**src/rtl/serial_frame_sync.sv**
```systemverilog
// serial_frame_sync: hunts for a fixed frame word in a gated serial stream,
// confirms alignment over several frames, then delivers aligned frames in
// parallel and counts corrupted frames while locked.
module serial_frame_sync #(
  parameter int unsigned               FRAME_LEN = 10,
  parameter logic [FRAME_LEN-1:0]      SYNC_WORD = 10'h3F0,
  parameter int unsigned               LOCK_CNT  = 2,
  parameter int unsigned               MISS_CNT  = 2
) (
  input  logic                 clk,
  input  logic                 rst,
  input  logic                 din,
  input  logic                 din_en,
  output logic [FRAME_LEN-1:0] frame_word,
  output logic                 frame_valid,
  output logic                 locked,
  output logic [7:0]           err_count
);

  localparam int unsigned FILL_W  = $clog2(FRAME_LEN + 1);
  localparam int unsigned BIT_W   = $clog2(FRAME_LEN);
  localparam int unsigned MATCH_W = $clog2(LOCK_CNT + 1);
  localparam int unsigned MISS_W  = $clog2(MISS_CNT + 1);

  typedef enum logic [1:0] {
    HUNT   = 2'd0,
    VERIFY = 2'd1,
    LOCKED = 2'd2
  } state_t;

  state_t               state, state_n;
  logic [FRAME_LEN-1:0] sr, sr_n;
  logic [FILL_W-1:0]    fill, fill_n;
  logic [BIT_W-1:0]     bit_cnt, bit_cnt_n;
  logic [MATCH_W-1:0]   match_cnt, match_n, match_inc;
  logic [MISS_W-1:0]    miss_cnt, miss_n, miss_inc;
  logic [FRAME_LEN-1:0] frame_word_n;
  logic                 frame_valid_n;
  logic [7:0]           err_n;
  logic                 boundary;
  logic                 win_match;
  logic                 fill_full_n;

  // State register.
  always_ff @(posedge clk or posedge rst) begin
    if (rst) state <= HUNT;
    else     state <= state_n;
  end

  // Next-state, counter and output-next logic; everything holds unless a bit is accepted.
  always_comb begin
    state_n       = state;
    sr_n          = sr;
    fill_n        = fill;
    bit_cnt_n     = bit_cnt;
    match_n       = match_cnt;
    miss_n        = miss_cnt;
    err_n         = err_count;
    frame_word_n  = frame_word;
    frame_valid_n = 1'b0;
    boundary      = 1'b0;
    win_match     = 1'b0;
    fill_full_n   = 1'b0;
    match_inc     = MATCH_W'(match_cnt + MATCH_W'(1));
    miss_inc      = MISS_W'(miss_cnt + MISS_W'(1));

    if (din_en) begin
      sr_n        = {sr[FRAME_LEN-2:0], din};
      fill_n      = (fill == FILL_W'(FRAME_LEN)) ? fill : FILL_W'(fill + FILL_W'(1));
      fill_full_n = (fill_n == FILL_W'(FRAME_LEN));
      win_match   = (sr_n == SYNC_WORD);
      boundary    = (bit_cnt == BIT_W'(FRAME_LEN - 1));
      bit_cnt_n   = boundary ? '0 : BIT_W'(bit_cnt + BIT_W'(1));

      case (state)
        HUNT: begin
          if (win_match && fill_full_n) begin
            state_n   = VERIFY;
            bit_cnt_n = '0;
            match_n   = '0;
          end
        end
        VERIFY: begin
          if (boundary) begin
            if (win_match) begin
              match_n = match_inc;
              if (match_inc == MATCH_W'(LOCK_CNT)) begin
                state_n = LOCKED;
                miss_n  = '0;
              end
            end else begin
              state_n = HUNT;
            end
          end
        end
        LOCKED: begin
          if (boundary) begin
            frame_word_n  = sr_n;
            frame_valid_n = 1'b1;
            if (win_match) begin
              miss_n = '0;
            end else begin
              if (err_count != 8'hFF) err_n = 8'(err_count + 8'd1);
              miss_n = miss_inc;
              if (miss_inc == MISS_W'(MISS_CNT)) state_n = HUNT;
            end
          end
        end
        default: state_n = HUNT;
      endcase
    end
  end

  // Datapath, counters and registered outputs.
  always_ff @(posedge clk or posedge rst) begin
    if (rst) begin
      sr          <= '0;
      fill        <= '0;
      bit_cnt     <= '0;
      match_cnt   <= '0;
      miss_cnt    <= '0;
      frame_word  <= '0;
      frame_valid <= 1'b0;
      locked      <= 1'b0;
      err_count   <= 8'd0;
    end else begin
      sr          <= sr_n;
      fill        <= fill_n;
      bit_cnt     <= bit_cnt_n;
      match_cnt   <= match_n;
      miss_cnt    <= miss_n;
      frame_word  <= frame_word_n;
      frame_valid <= frame_valid_n;
      locked      <= (state_n == LOCKED);
      err_count   <= err_n;
    end
  end

endmodule

```
**config.mk**
```make
export PLATFORM = ihp-sg13g2
export DESIGN_NAME = serial_frame_sync
export DESIGN_NICKNAME = d
export VERILOG_FILES = /design/src/rtl/serial_frame_sync.sv
export SDC_FILE = /design/constraint.sdc
export NUM_CORES = 1
export LEC_CHECK = 0
export BUFFER_PORTS_ARGS = -buffer_cell sg13g2_buf_2
export CAP_MARGIN = 20
export CORE_UTILIZATION = 50
export CTS_CLUSTER_DIAMETER = 30
export DETAILED_ROUTE_END_ITERATION = 8
export PLACE_DENSITY = 0.82
export SETUP_SLACK_MARGIN = 0.4
export SLEW_MARGIN = 20
export SYNTH_ARGS = -nofsm -noshare
export SYNTH_HDL_FRONTEND = slang
export SYNTH_SLANG_ARGS = --single-unit
export TNS_END_PERCENT = 30
```
**constraint.sdc**
```tcl
create_clock -name clk -period 1.7 [get_ports clk]
set_input_delay 0.085 -clock clk [delete_from_list [all_inputs] [get_ports clk]]
set_output_delay 0.085 -clock clk [all_outputs]
set_load 0.02 [all_outputs]
```
# == Yosys cells after proc, flatten, opt, wreduce, memory -nomap -nowiden ==
# Index checks and enable logic that the tools add are counted.
# totals
regBits,43
elab_cells,65
inputBits,4
output_inout_bits,20
# classes
reduce_logical,8
bitwise,1
mux,26
add_sub_neg,5
n_eq_ne,15
# op_table
operator,n
2-bit 2-to-1 mux,16
4-bit 2-to-1 mux,4
4-bit equality test (second input constant),3
10-bit equality test (second input constant),1
2-bit inequality test (second input constant),5
5-bit AND reduction,2
4-bit by 1-bit adder with 4-bit output (second input constant),2
8-bit by 1-bit adder with 8-bit output (second input constant),1
2-bit equality test (second input constant),4
8-bit inequality test (second input constant),1
2-bit one-hot mux with 2 select lines,2
2-bit one-hot mux with 3 select lines,1
6-bit AND reduction,1
2-bit by 1-bit adder with 2-bit output (second input constant),2
2-bit nonzero test,2
1-bit 2-to-1 mux,3
3-bit AND reduction,1
2-bit by 1-bit equality test with 1-bit output (second input constant),1
2-bit logical NOT,1
1-bit logical AND,1
1-bit NOT,1

# == Depth between registers and ports, before layout ==
# Gate-level depths: netlist of run 1.
# depth
depth_word,8
mapped_depth,6
ltp_nobuf,5

# == Worst setup path after synthesis of run 1 ==
# OpenSTA, ideal clock, no wires.
# synth_timing
path_type,register -> register
from,register bit_cnt[0]
to,register err_count[3]
setup_slack_ns,0.562
n_path_buf,1
required_time_ns,1.575
path_stages_with_launch,7
period_less_slack_ns,1.138
setup_time_ns,0.125
arrival_ns,1.014
path_cell_list,dfrbpq_1 buf_8 nand3b_1 nand2b_1 nor4_2 nand4_1 xnor2_1
# synth_between
elab_chain_len,2
# synth_rtl
item,line,source
"start, declared",34,"logic [BIT_W-1:0] bit_cnt, bit_cnt_n;"
"start signal, assigned",129,bit_cnt <= bit_cnt_n;
4-bit equality test,72,boundary = (bit_cnt == BIT_W'(FRAME_LEN - 1));
5-bit AND reduction (no line),n/a,
"end signal, assigned",135,err_count <= err_n;
"end, declared",17,output logic [7:0] err_count
# Every way passes these cells.
# A chain may end at the register's enable or synchronous reset.

# == Final worst setup path of run 1 ==
# layout_timing
from,register sr[0]
to,register locked
# layout_between
elab_chain_len,6
elab_cells_between_ends,10
cone_classes,eq/ne: 2; mux: 7; reduce/logical: 1
# layout_rtl
item,line,source
"start, declared",32,"logic [FRAME_LEN-1:0] sr, sr_n;"
"start signal, assigned",127,sr <= sr_n;
10-bit equality test (*),71,win_match = (sr_n == SYNC_WORD);
"2-bit 2-to-1 mux, or another cell as far along",100,if (win_match) begin
"2-bit 2-to-1 mux, on equally long branches","97, 77, 84",
2-bit one-hot mux with 3 select lines (*),75,case (state)
2-bit 2-to-1 mux (*),67,if (din_en) begin
named net state_n[1],31,"state_t state, state_n;"
2-bit equality test (*),134,locked <= (state_n == LOCKED);
"end signal, assigned",134,
"end, declared",16,"output logic locked,"
# Mark *: on every way through the listed nets, which the timed path passes. The rest lies on a longest branch.

==> metrics.txt, run 1 <==
DRT Wirelength=between 5000 and 6000 um; max-cap violation count=0; FF-to-FF setup slack=about 490 ps; CTS Root Buffer Type=buf_4; total clock buffers created by CTS=9; post-route ant nets=0; Hold WS=approximately 73 ps; Leak=approximately 210 nW; Ys Warns=1; PD cells=578 mW/mm^2; most common library cells after synthesis=dfrbpq_1 (43), mux2_1 (22), o21ai_1 (13), nand2b_1 (10), nand2_1 (8); multiplexer share of the synthesized area=11.1%; count leader, synth=dfrbpq_1; fill count=approximately 370; largest area contributor in the netlist=dfrbpq_1; n_diodes=0; hold path depth=2; Clock power frac=roughly 18%; number of synthesized register bits=43; DR vias=approximately 1.4k; Total Routing Usage GR=roughly 5.5%; Max Slew Vio Count=0; share of cells above drive strength 1=about a fifth; worst r2r src=sr[0]$_DFFE_PP0P_; fin nets=220; worst path required time=1810 ps; sequential power share=a little over 70%; Switching Fraction=a little under a fifth; maximum vdd drop=around 3700 uV; Post-Syn Area=roughly 0.0036 mm^2; Worst path depth=6; Clock Sink Count=43; TAP cells=0; Die W=roughly 120 um; vias in the first global route=between 1k and 1.5k; Routed WL per cell=around 24 um; Top Ports=24; crit end category=flop; Peak Freq=approximately 820 MHz; initial antenna violation count=0; drt pass-1 iters=4; synthesized area per cell=~21 um^2; area share of and/or/nand/nor cells after synthesis=approximately 16%; Top FF cell, synth=dfrbpq_1; footprint of the multi-input gates=around 0.0014 mm^2; Seq/Total Area, Yosys=between 50 and 60%; first-pass GRT wire length=8810 um; delay-heaviest family, CP=simple AND/OR/NAND/NOR gates; H-tree depth=3; Metal4 wire length=~260 um; WL Metal2=roughly 2900 um; CTS clk-pin slew, worst paths=approximately 40 ps; Register Area=between 0.002 and 0.0025 mm^2; Worst Clk Skew=roughly 5.6 ps; Worst-Margin Slew=~250 ps; total power=~0.0023 W; Internal Pwr Total=between 0.0015 and 0.002 W; post-synthesis compound-gate area fraction=under 10%; global placer's final weighted congestion=0.471; outcome=complete, no violations; Tightest Hold Check Type=input pin to flop; Die Span Y=roughly 120 um; WHS Endpoint=frame_word[0]$_DFFE_PP0P_; final worst path period share=between 70 and 80%; Layout Cell Area excl Fill=between 0.004 and 0.005 mm^2; CTS tree=built; Clock Path Buffers=2; Tmin final=about 1200 ps; relative slew slack=between 90% and 100%; CP Max Fanout=6; Worst Path Buf+Inv=1; combinational cell fraction of total power=a little over a tenth; synth top area cells=dfrbpq_1 (58%), mux2_1 (11%), o21ai_1 (3.3%); largest family of logic cells by synthesized area=simple AND/OR/NAND/NOR gates; IO Port Bufs=23; WL Metal3=around 2300 um; # setup viols final=0; setup TNS=0 ps; syn_nets=174; drc violations=0; post-synthesis cell type count=29; P_sw=0.000431 W; initial drt markers=~130; WS Path Type=flop to flop; RSZ-0062 raised after global routing=yes; vias per cell=approximately 6.4; row count=22; Worst EP arrival=roughly 1300 ps; GR Overflow Total=0; slowest stage delay, CP=250 ps; initial core utilization=approximately 51%; DP Area=~0.0038 mm^2; Die ar.=around 0.014 mm^2; Critical Path Source Type=flop; largest net degree at the start of global routing=9; pins over their fanout limit=0; Detailed Place HPWL=between 3000 and 4000 um; CP cell instances=nor4_1, and4_2, buf_2, nand3_1, a21oi_1, and2_1; Skew-Pair Late Insertion Delay=roughly 220 ps; Post-CTS Hold Buffers=0; slowest CP cell=and4_2; worst hold start=din; xor-xnor portion of the synthesized cell area=under 10%; area delta synth->final=11.5%; Synth top area share=between 50% and 60%; depth of the worst register-to-register path=6; terminus of the critical flop-to-flop path=locked$_DFF_PP0_; Final Hold Fails=0; Gate Count Post-Synth=170; Core Region=approximately 0.0070 mm^2
[power by group through the flow]
stage | Clock (W) | Combinational (W) | Sequential [W]
3_5_place_dp | 0 | 0.000240 | 0.00167
6_report | 0.000428 | 0.000247 | 0.00165
3_3_place_gp | 0 | 0.000233 | 0.00166
5_1_grt | 0.000481 | 0.000278 | 0.00166
2_1_floorplan | 0 | 0.000210 | 0.00164
4_1_cts | 0.000438 | 0.000242 | 0.00165
[cell usage in the layout (no fill, tap or decap), types with 7 or more instances in the layout]
master / n
o21ai_1: 13
xnor2_1: 7
nand2b_1: 10
buf_2: 25
buf_1: 16
inv_1: 12
nand2_1: 8
mux2_1: 22
dfrbpq_1: 43
buf_4: 9
[metrics by stage]
stage	setup WS, ps	utilization (%)	cells
finish	486	57.2	219
global route	374	57.2	219
CTS	409	56.6	215
detailed placement	369	54.2	200
global placement	429	54.2	200
floorplan	562	-	170
[repair_timing]
item / 4_1_cts / 5_1_grt
resized for setup: 0 / 3
pin swaps: 1 / 1
cloned: 0 / 0
setup buffers: 1 / 4
setup endpoints to repair: 3 / 10
[kinds of logic after synthesis]
family | Yosys count
mux | 22
xor+xnor | 9
compound gates | 24
buf+inv | 13
simple gates | 59
flops | 43
[sequential cells by signal (all words and copies together), names as in the netlist]
register     flops
bit_cnt          4
miss_cnt         2
frame_word      10
fill             4
locked           1
sr               9
state            2
match_cnt        2
err_count        8
frame_valid      1
[worst max path at each step]
stage / end / startpoint / slack (ps)
global placement: err_count[6]$_DFFE_PP0P_ / bit_cnt[1]$_DFFE_PP0P_ / 430
CTS: locked$_DFF_PP0_ / sr[0]$_DFFE_PP0P_ / 410
finish: locked$_DFF_PP0_ / sr[0]$_DFFE_PP0P_ / 490
global route: locked$_DFF_PP0_ / sr[0]$_DFFE_PP0P_ / 370
detailed placement: err_count[6]$_DFFE_PP0P_ / bit_cnt[1]$_DFFE_PP0P_ / 370
floorplan: err_count[3]$_DFFE_PP0P_ / bit_cnt[0]$_DFFE_PP0P_ / 560
[cell type report]
type | count | area share, %
Sequential cell | 43 | 52.4
Inverter | 7 | 0.949
Timing Repair Buffer | 41 | 8.54
Multi-Input combinational cell | 114 | 34.1
Clock inverter | 5 | 0.678
Clock buffer | 9 | 3.25
[per-layer routing]
metal	vias to the layer above	track usage, %	part of all wire, %
Metal4	0	0.0998	4.8
Metal5	-	0	0
Metal1	725	-	-
Metal3	47	8.53	42
Metal2	627	14.2	53
Note: power is estimated with default switching activity, not from simulation.
==> run 2: changes to the inputs <==
- clock period: 1.7 -> 1.2 ns (I/O delays scaled with it)
==> metrics.txt, run 2 (synthesis gave the netlist of run 1 again) <==
Detailed Place HPWL=3930 um (was 3840 um); worst hold start=din (unchanged); Tmin final=1130 ps (was 1210 ps); Max Slew Vio Count=0 (unchanged); worst path required time=1310 ps (was 1810 ps); TAP cells=0 (unchanged); Final Hold Fails=0 (unchanged); Skew-Pair Late Insertion Delay=230 ps (was 220 ps); Setup WS post-layout=74.6 ps (was 486 ps); H-tree depth=3 (unchanged); total clock buffers created by CTS=9 (unchanged); Post-CTS Hold Buffers=0 (unchanged); Top Ports=24 (unchanged); CTS Root Buffer Type=buf_4 (unchanged); footprint of the multi-input gates=0.00140 mm^2 (was 0.00137 mm^2); total power=0.00340 W (was 0.00232 W); Die W=120 um (unchanged); Core Region=0.00703 mm^2 (unchanged); Layout Cell Area excl Fill=0.00428 mm^2 (was 0.00402 mm^2); IO Port Bufs=23 (unchanged); DRT Wirelength=5730 um (was 5360 um); most frequent cells in the layout=buf_1 (35), dfrbpq_1 (28), buf_2 (28) (was dfrbpq_1 (43), buf_2 (25), mux2_1 (22)); n_diodes=0 (unchanged); Register Area=0.00213 mm^2 (was 0.00211 mm^2); worst slack at placement=49.8 ps (was 369 ps); initial antenna violation count=0 (unchanged); WHS Endpoint=frame_word[0]$_DFFE_PP0P_ (unchanged); initial core utilization=51.3% (unchanged); Biggest register=frame_word (unchanged); Clock Path Buffers=2 (unchanged); worst r2r src=sr[0]$_DFFE_PP0P_ (unchanged); CTS clk-pin slew, worst paths=40 ps (about the same); Die Span Y=120 um (unchanged); DR vias=1,435 (was 1,399); row count=22 (unchanged); fill count=359 (was 366); vias in the first global route=1,504 (was 1,436); post-route ant nets=0 (unchanged); fin nets=244 (was 220); area delta synth->final=18.8% (was 11.5%); CTS tree=built (unchanged); Clock Sink Count=43 (unchanged); WS Path Type=flop to flop (unchanged); FF-to-FF setup slack=70 ps (was 490 ps); initial drt markers=61 (was 128); hold path depth=2 (unchanged); first-pass GRT wire length=9420 um (was 8810 um); drc violations=0 (unchanged); share of cells above drive strength 1=27.6% (was 18.7%); DP Area=0.00389 mm^2 (was 0.00381 mm^2); drt pass-1 iters=4 (unchanged); placed instance count=208 (was 200); PD cells=794 mW/mm^2 (was 578 mW/mm^2); relative slew slack=90.7% (was 90.1%); global placer's final weighted congestion=0.508 (was 0.471); max-cap violation count=0 (unchanged); max reg flops=10 (unchanged); Total Routing Usage GR=5.93% (was 5.53%); final worst path period share=93.8% (was 71.4%); Worst EP arrival=1240 ps (was 1320 ps); # setup viols final=0 (unchanged); outcome=complete, no violations (unchanged); Peak Freq=889 MHz (was 824 MHz); commonest non-fill, non-tap cell in the layout=buf_1 (was dfrbpq_1); depth of the worst register-to-register path=5 (was 6); terminus of the critical flop-to-flop path=bit_cnt[1]$_DFFE_PP0P_ (was locked$_DFF_PP0_); Critical Path Source Type=flop (unchanged); Tightest Hold Check Type=input pin to flop (unchanged); CP Max Fanout=6 (unchanged); Routed WL per cell=23.6 um (was 24.5 um); crit end category=flop (unchanged); vias per cell=5.91 (was 6.39); maximum vdd drop=11,300 uV (was 3710 uV); RSZ-0062 raised after global routing=yes (unchanged); Regs by FF count=frame_word x10, sr x9, err_count x8 (unchanged); largest net degree at the start of global routing=9 (unchanged); Die ar.=0.0144 mm^2 (unchanged); Leak=196 nW (was 210 nW); Worst Clk Skew=7.39 ps (was 5.56 ps); setup TNS=0 ps (unchanged); Final Non-Filler Cells=243 (was 219); Worst-Margin Slew=234 ps (was 248 ps); pins over their fanout limit=0 (unchanged); GR Overflow Total=0 (unchanged)
run 2: changes by cell type in the layout (fill, tap and decap cells not counted), moves of 3 or more:
| cell | change |
|---|---|
| dfrbpq_2 | +15 |
| buf_2 | +3 |
| dfrbpq_1 | -15 |
| buf_1 | +19 |
run 2: worst max-delay path, cell delays in order, from the launching register on:
cell      delay [ps]
dfrbpq_2         200
nor4_2           160
and4_2           270
and2_2           160
o21ai_1           80
a21o_1           140
run 2: worst max-delay path by stage:
stage / startpoint / to / slack [ps] / cells past startpoint
floorplan: bit_cnt[0]$_DFFE_PP0P_ / err_count[3]$_DFFE_PP0P_ / 110 / 6
global placement: sr[0]$_DFFE_PP0P_ / bit_cnt[1]$_DFFE_PP0P_ / 40 / 5
global route: sr[0]$_DFFE_PP0P_ / locked$_DFF_PP0_ / 30 / 5
detailed placement: sr[0]$_DFFE_PP0P_ / locked$_DFF_PP0_ / 50 / 6
finish: sr[0]$_DFFE_PP0P_ / bit_cnt[1]$_DFFE_PP0P_ / 70 / 5
CTS: sr[5]$_DFFE_PP0P_ / bit_cnt[1]$_DFFE_PP0P_ / 150 / 5
run 2: per-stage QoR:
stage                     hold slack [ps]  utilization [%]
after floorplan                       189                -
after global placement                268             55.3
after detailed placement              272             55.3
after CTS                            46.1             60.4
after global routing                 34.2             60.9
final                                46.3             60.9
run 2: what timing repair did:
action	in CTS	in global routing
gates resized for setup	22	4
setup buffers	18	3
endpoints found under the hold margin	0	0
endpoints found under the setup margin	30	30
pin swaps	14	5
run 2: metal layers:
metal	wire length [um]	vias to the layer above	global-route usage (%)
Metal1	-	770	-
Metal2	3380	640	16.5
Metal3	2250	25	8.18
Metal4	110	0	0.0998
Metal5	0	-	0
run 2: layout make-up:
type,instances,share of cell area (%)
repair buffers,65,12.8
clock buffers,9,3.05
clock inverters,5,0.636
multi-input cells,114,32.7
flip-flops and latches,43,49.9
inverters,7,0.933
run 2: power breakdown:
part           switching (W)  internal [W]  total (W)
logic               0.000210      0.000241   0.000451
registers           0.000120       0.00222    0.00234
clock network       0.000321      0.000288   0.000609
==> run 3: changes to the inputs <==
- BUFFER_PORTS_ARGS: -buffer_cell sg13g2_buf_2 -> unset
- CTS_BUF_LIST: unset -> sg13g2_buf_8
- DONT_BUFFER_PORTS: unset -> 1
- PLACE_DENSITY: 0.82 -> 0.78
==> metrics.txt, run 3 (synthesis gave the netlist of run 1 again) <==
Final Hold Fails=0 (unchanged); Biggest register=frame_word (unchanged); H-tree depth=3 (unchanged); # setup viols final=0 (unchanged); depth of the worst register-to-register path=5 (unchanged); Die Span Y=120 um (unchanged); Die ar.=0.0144 mm^2 (unchanged); commonest non-fill, non-tap cell in the layout=dfrbpq_1 (was buf_1); FF-to-FF setup slack=110 ps (was 70 ps); first-pass GRT wire length=9450 um (was 9420 um); Post-CTS Hold Buffers=0 (unchanged); row count=22 (unchanged); global placer's final weighted congestion=0.495 (was 0.508); Clock Path Buffers=2 (unchanged); Max Slew Vio Count=0 (unchanged); largest net degree at the start of global routing=27 (was 9); slowest CP cell=nor4_2 (was and4_2); total clock buffers created by CTS=9 (unchanged); Tmin final=1090 ps (was 1130 ps); outcome=complete, no violations (unchanged); Die W=120 um (unchanged); Clock Sink Count=43 (unchanged); drc violations=0 (unchanged); WHS Endpoint=bit_cnt[0]$_DFFE_PP0P_ (was frame_word[0]$_DFFE_PP0P_); DR vias=1,430 (was 1,435); Worst Path Buf+Inv=0 (unchanged); initial core utilization=51.3% (unchanged); terminus of the critical flop-to-flop path=err_count[3]$_DFFE_PP0P_ (was bit_cnt[1]$_DFFE_PP0P_); PD cells=904 mW/mm^2 (was 794 mW/mm^2); total power=0.00370 W (was 0.00340 W); Total Routing Usage GR=5.92% (was 5.93%); worst hold start=din_en (was din); area delta synth->final=13.8% (was 18.8%); Skew-Pair Late Insertion Delay=170 ps (was 230 ps); max reg flops=10 (unchanged); Top Ports=24 (unchanged); Worst Clk Skew=2.42 ps (was 7.39 ps); Final Non-Filler Cells=216 (was 243); GR Overflow Total=0 (unchanged); placed instance count=183 (was 208); initial antenna violation count=0 (unchanged); Worst EP arrival=1130 ps (was 1240 ps); vias in the first global route=1,457 (was 1,504); Final Util=58.3% (was 60.9%); RSZ-0062 raised after global routing=yes (unchanged); IO Port Bufs=0 (was 23); fin nets=217 (was 244); vias per cell=6.62 (was 5.91); crit end category=flop (unchanged); CTS clk-pin slew, worst paths=30 ps (was 40 ps); max-cap violation count=0 (unchanged); worst r2r src=bit_cnt[1]$_DFFE_PP0P_ (was sr[0]$_DFFE_PP0P_); maximum vdd drop=5860 uV (was 11,300 uV); Detailed Place HPWL=4120 um (was 3930 um); fill count=343 (was 359); share of cells above drive strength 1=16.2% (was 27.6%); delay-heaviest family, CP=simple AND/OR/NAND/NOR gates (unchanged); Leak=211 nW (was 196 nW); slowest stage delay, CP=210 ps (was 270 ps); TAP cells=0 (unchanged); WS Path Type=flop to flop (unchanged); drt pass-1 iters=4 (unchanged); hold path depth=2 (unchanged); final worst path period share=90.7% (was 93.8%); Core Region=0.00703 mm^2 (unchanged); Routed WL per cell=27.0 um (was 23.6 um); Critical Path Source Type=flop (unchanged); initial drt markers=83 (was 61); DRT Wirelength=5840 um (was 5730 um); most frequent cells in the layout=dfrbpq_1 (35), buf_1 (32), mux2_1 (22) (was buf_1 (35), dfrbpq_1 (28), buf_2 (28)); CTS Root Buffer Type=buf_8 (was buf_4); worst path required time=1240 ps (was 1310 ps); post-route ant nets=0 (unchanged); Regs by FF count=frame_word x10, sr x9, err_count x8 (unchanged); CP cell instances=nand3b_1, nand2b_1, nor4_2, nand4_1, xnor2_1 (was nor4_2, and4_2, and2_2, o21ai_1, a21o_1); Peak Freq=919 MHz (was 889 MHz); CTS tree=built (unchanged); pins over their fanout limit=0 (unchanged); Tightest Hold Check Type=input pin to flop (unchanged); relative slew slack=90.6% (was 90.7%); Worst-Margin Slew=234 ps (about the same); n_diodes=0 (unchanged); setup TNS=0 ps (unchanged); CP Max Fanout=4 (was 6)
run 3: area by class of cell:
cell class	count	area, um^2	area share [%]
inverters	7	39.9	0.974
clock inverters	5	27.2	0.664
flip-flops and latches	43	2120	51.8
multi-input cells	114	1400	34.1
clock buffers	9	212	5.18
repair buffers	38	301	7.35
run 3: per-stage QoR:
step | worst slack (ps) | hold slack, ps | area [um^2]
after global placement | 104 | 196 | 3660
after CTS | 145 | 25.7 | 4050
after detailed placement | 42.8 | 204 | 3660
after global routing | 30.5 | 26.9 | 4100
final | 111 | 19.1 | 4100
after floorplan | 106 | 189 | 3630
run 3: worst register-to-register path: stages, from the launching register on:
cell	delay [ps]
dfrbpq_1	170
nand3b_1	140
nand2b_1	130
nor4_2	210
nand4_1	170
xnor2_1	140
run 3: worst max-delay path by stage:
stage	start	to	cells after the start
finish	bit_cnt[1]$_DFFE_PP0P_	err_count[3]$_DFFE_PP0P_	5
global route	bit_cnt[1]$_DFFE_PP0P_	err_count[6]$_DFFE_PP0P_	6
CTS	sr[3]$_DFFE_PP0P_	locked$_DFF_PP0_	5
detailed placement	sr[5]$_DFFE_PP0P_	err_count[3]$_DFFE_PP0P_	5
global placement	sr[0]$_DFFE_PP0P_	locked$_DFF_PP0_	6
floorplan	bit_cnt[0]$_DFFE_PP0P_	err_count[3]$_DFFE_PP0P_	6
run 3: what timing repair did:
action	CTS	global route
setup buffers	14	5
cloned	0	0
setup endpoints to repair	30	30
resized for setup	15	3
pin swaps	12	1
run 3: report_power, final:
group | total, W | internal, W | switching [W]
clock | 0.000924 | 0.000563 | 0.000360
combinational | 0.000438 | 0.000233 | 0.000204
sequential | 0.00234 | 0.00222 | 0.000123
total | 0.00370 | 0.00302 | 0.000688
run 3: per-layer routing:
metal / track usage, % / vias up / wire (um)
Metal5: 0 / - / 0
Metal4: 0 / 0 / 230
Metal3: 7.65 / 43 / 2230
Metal2: 17.2 / 668 / 3380
Metal1: - / 719 / -
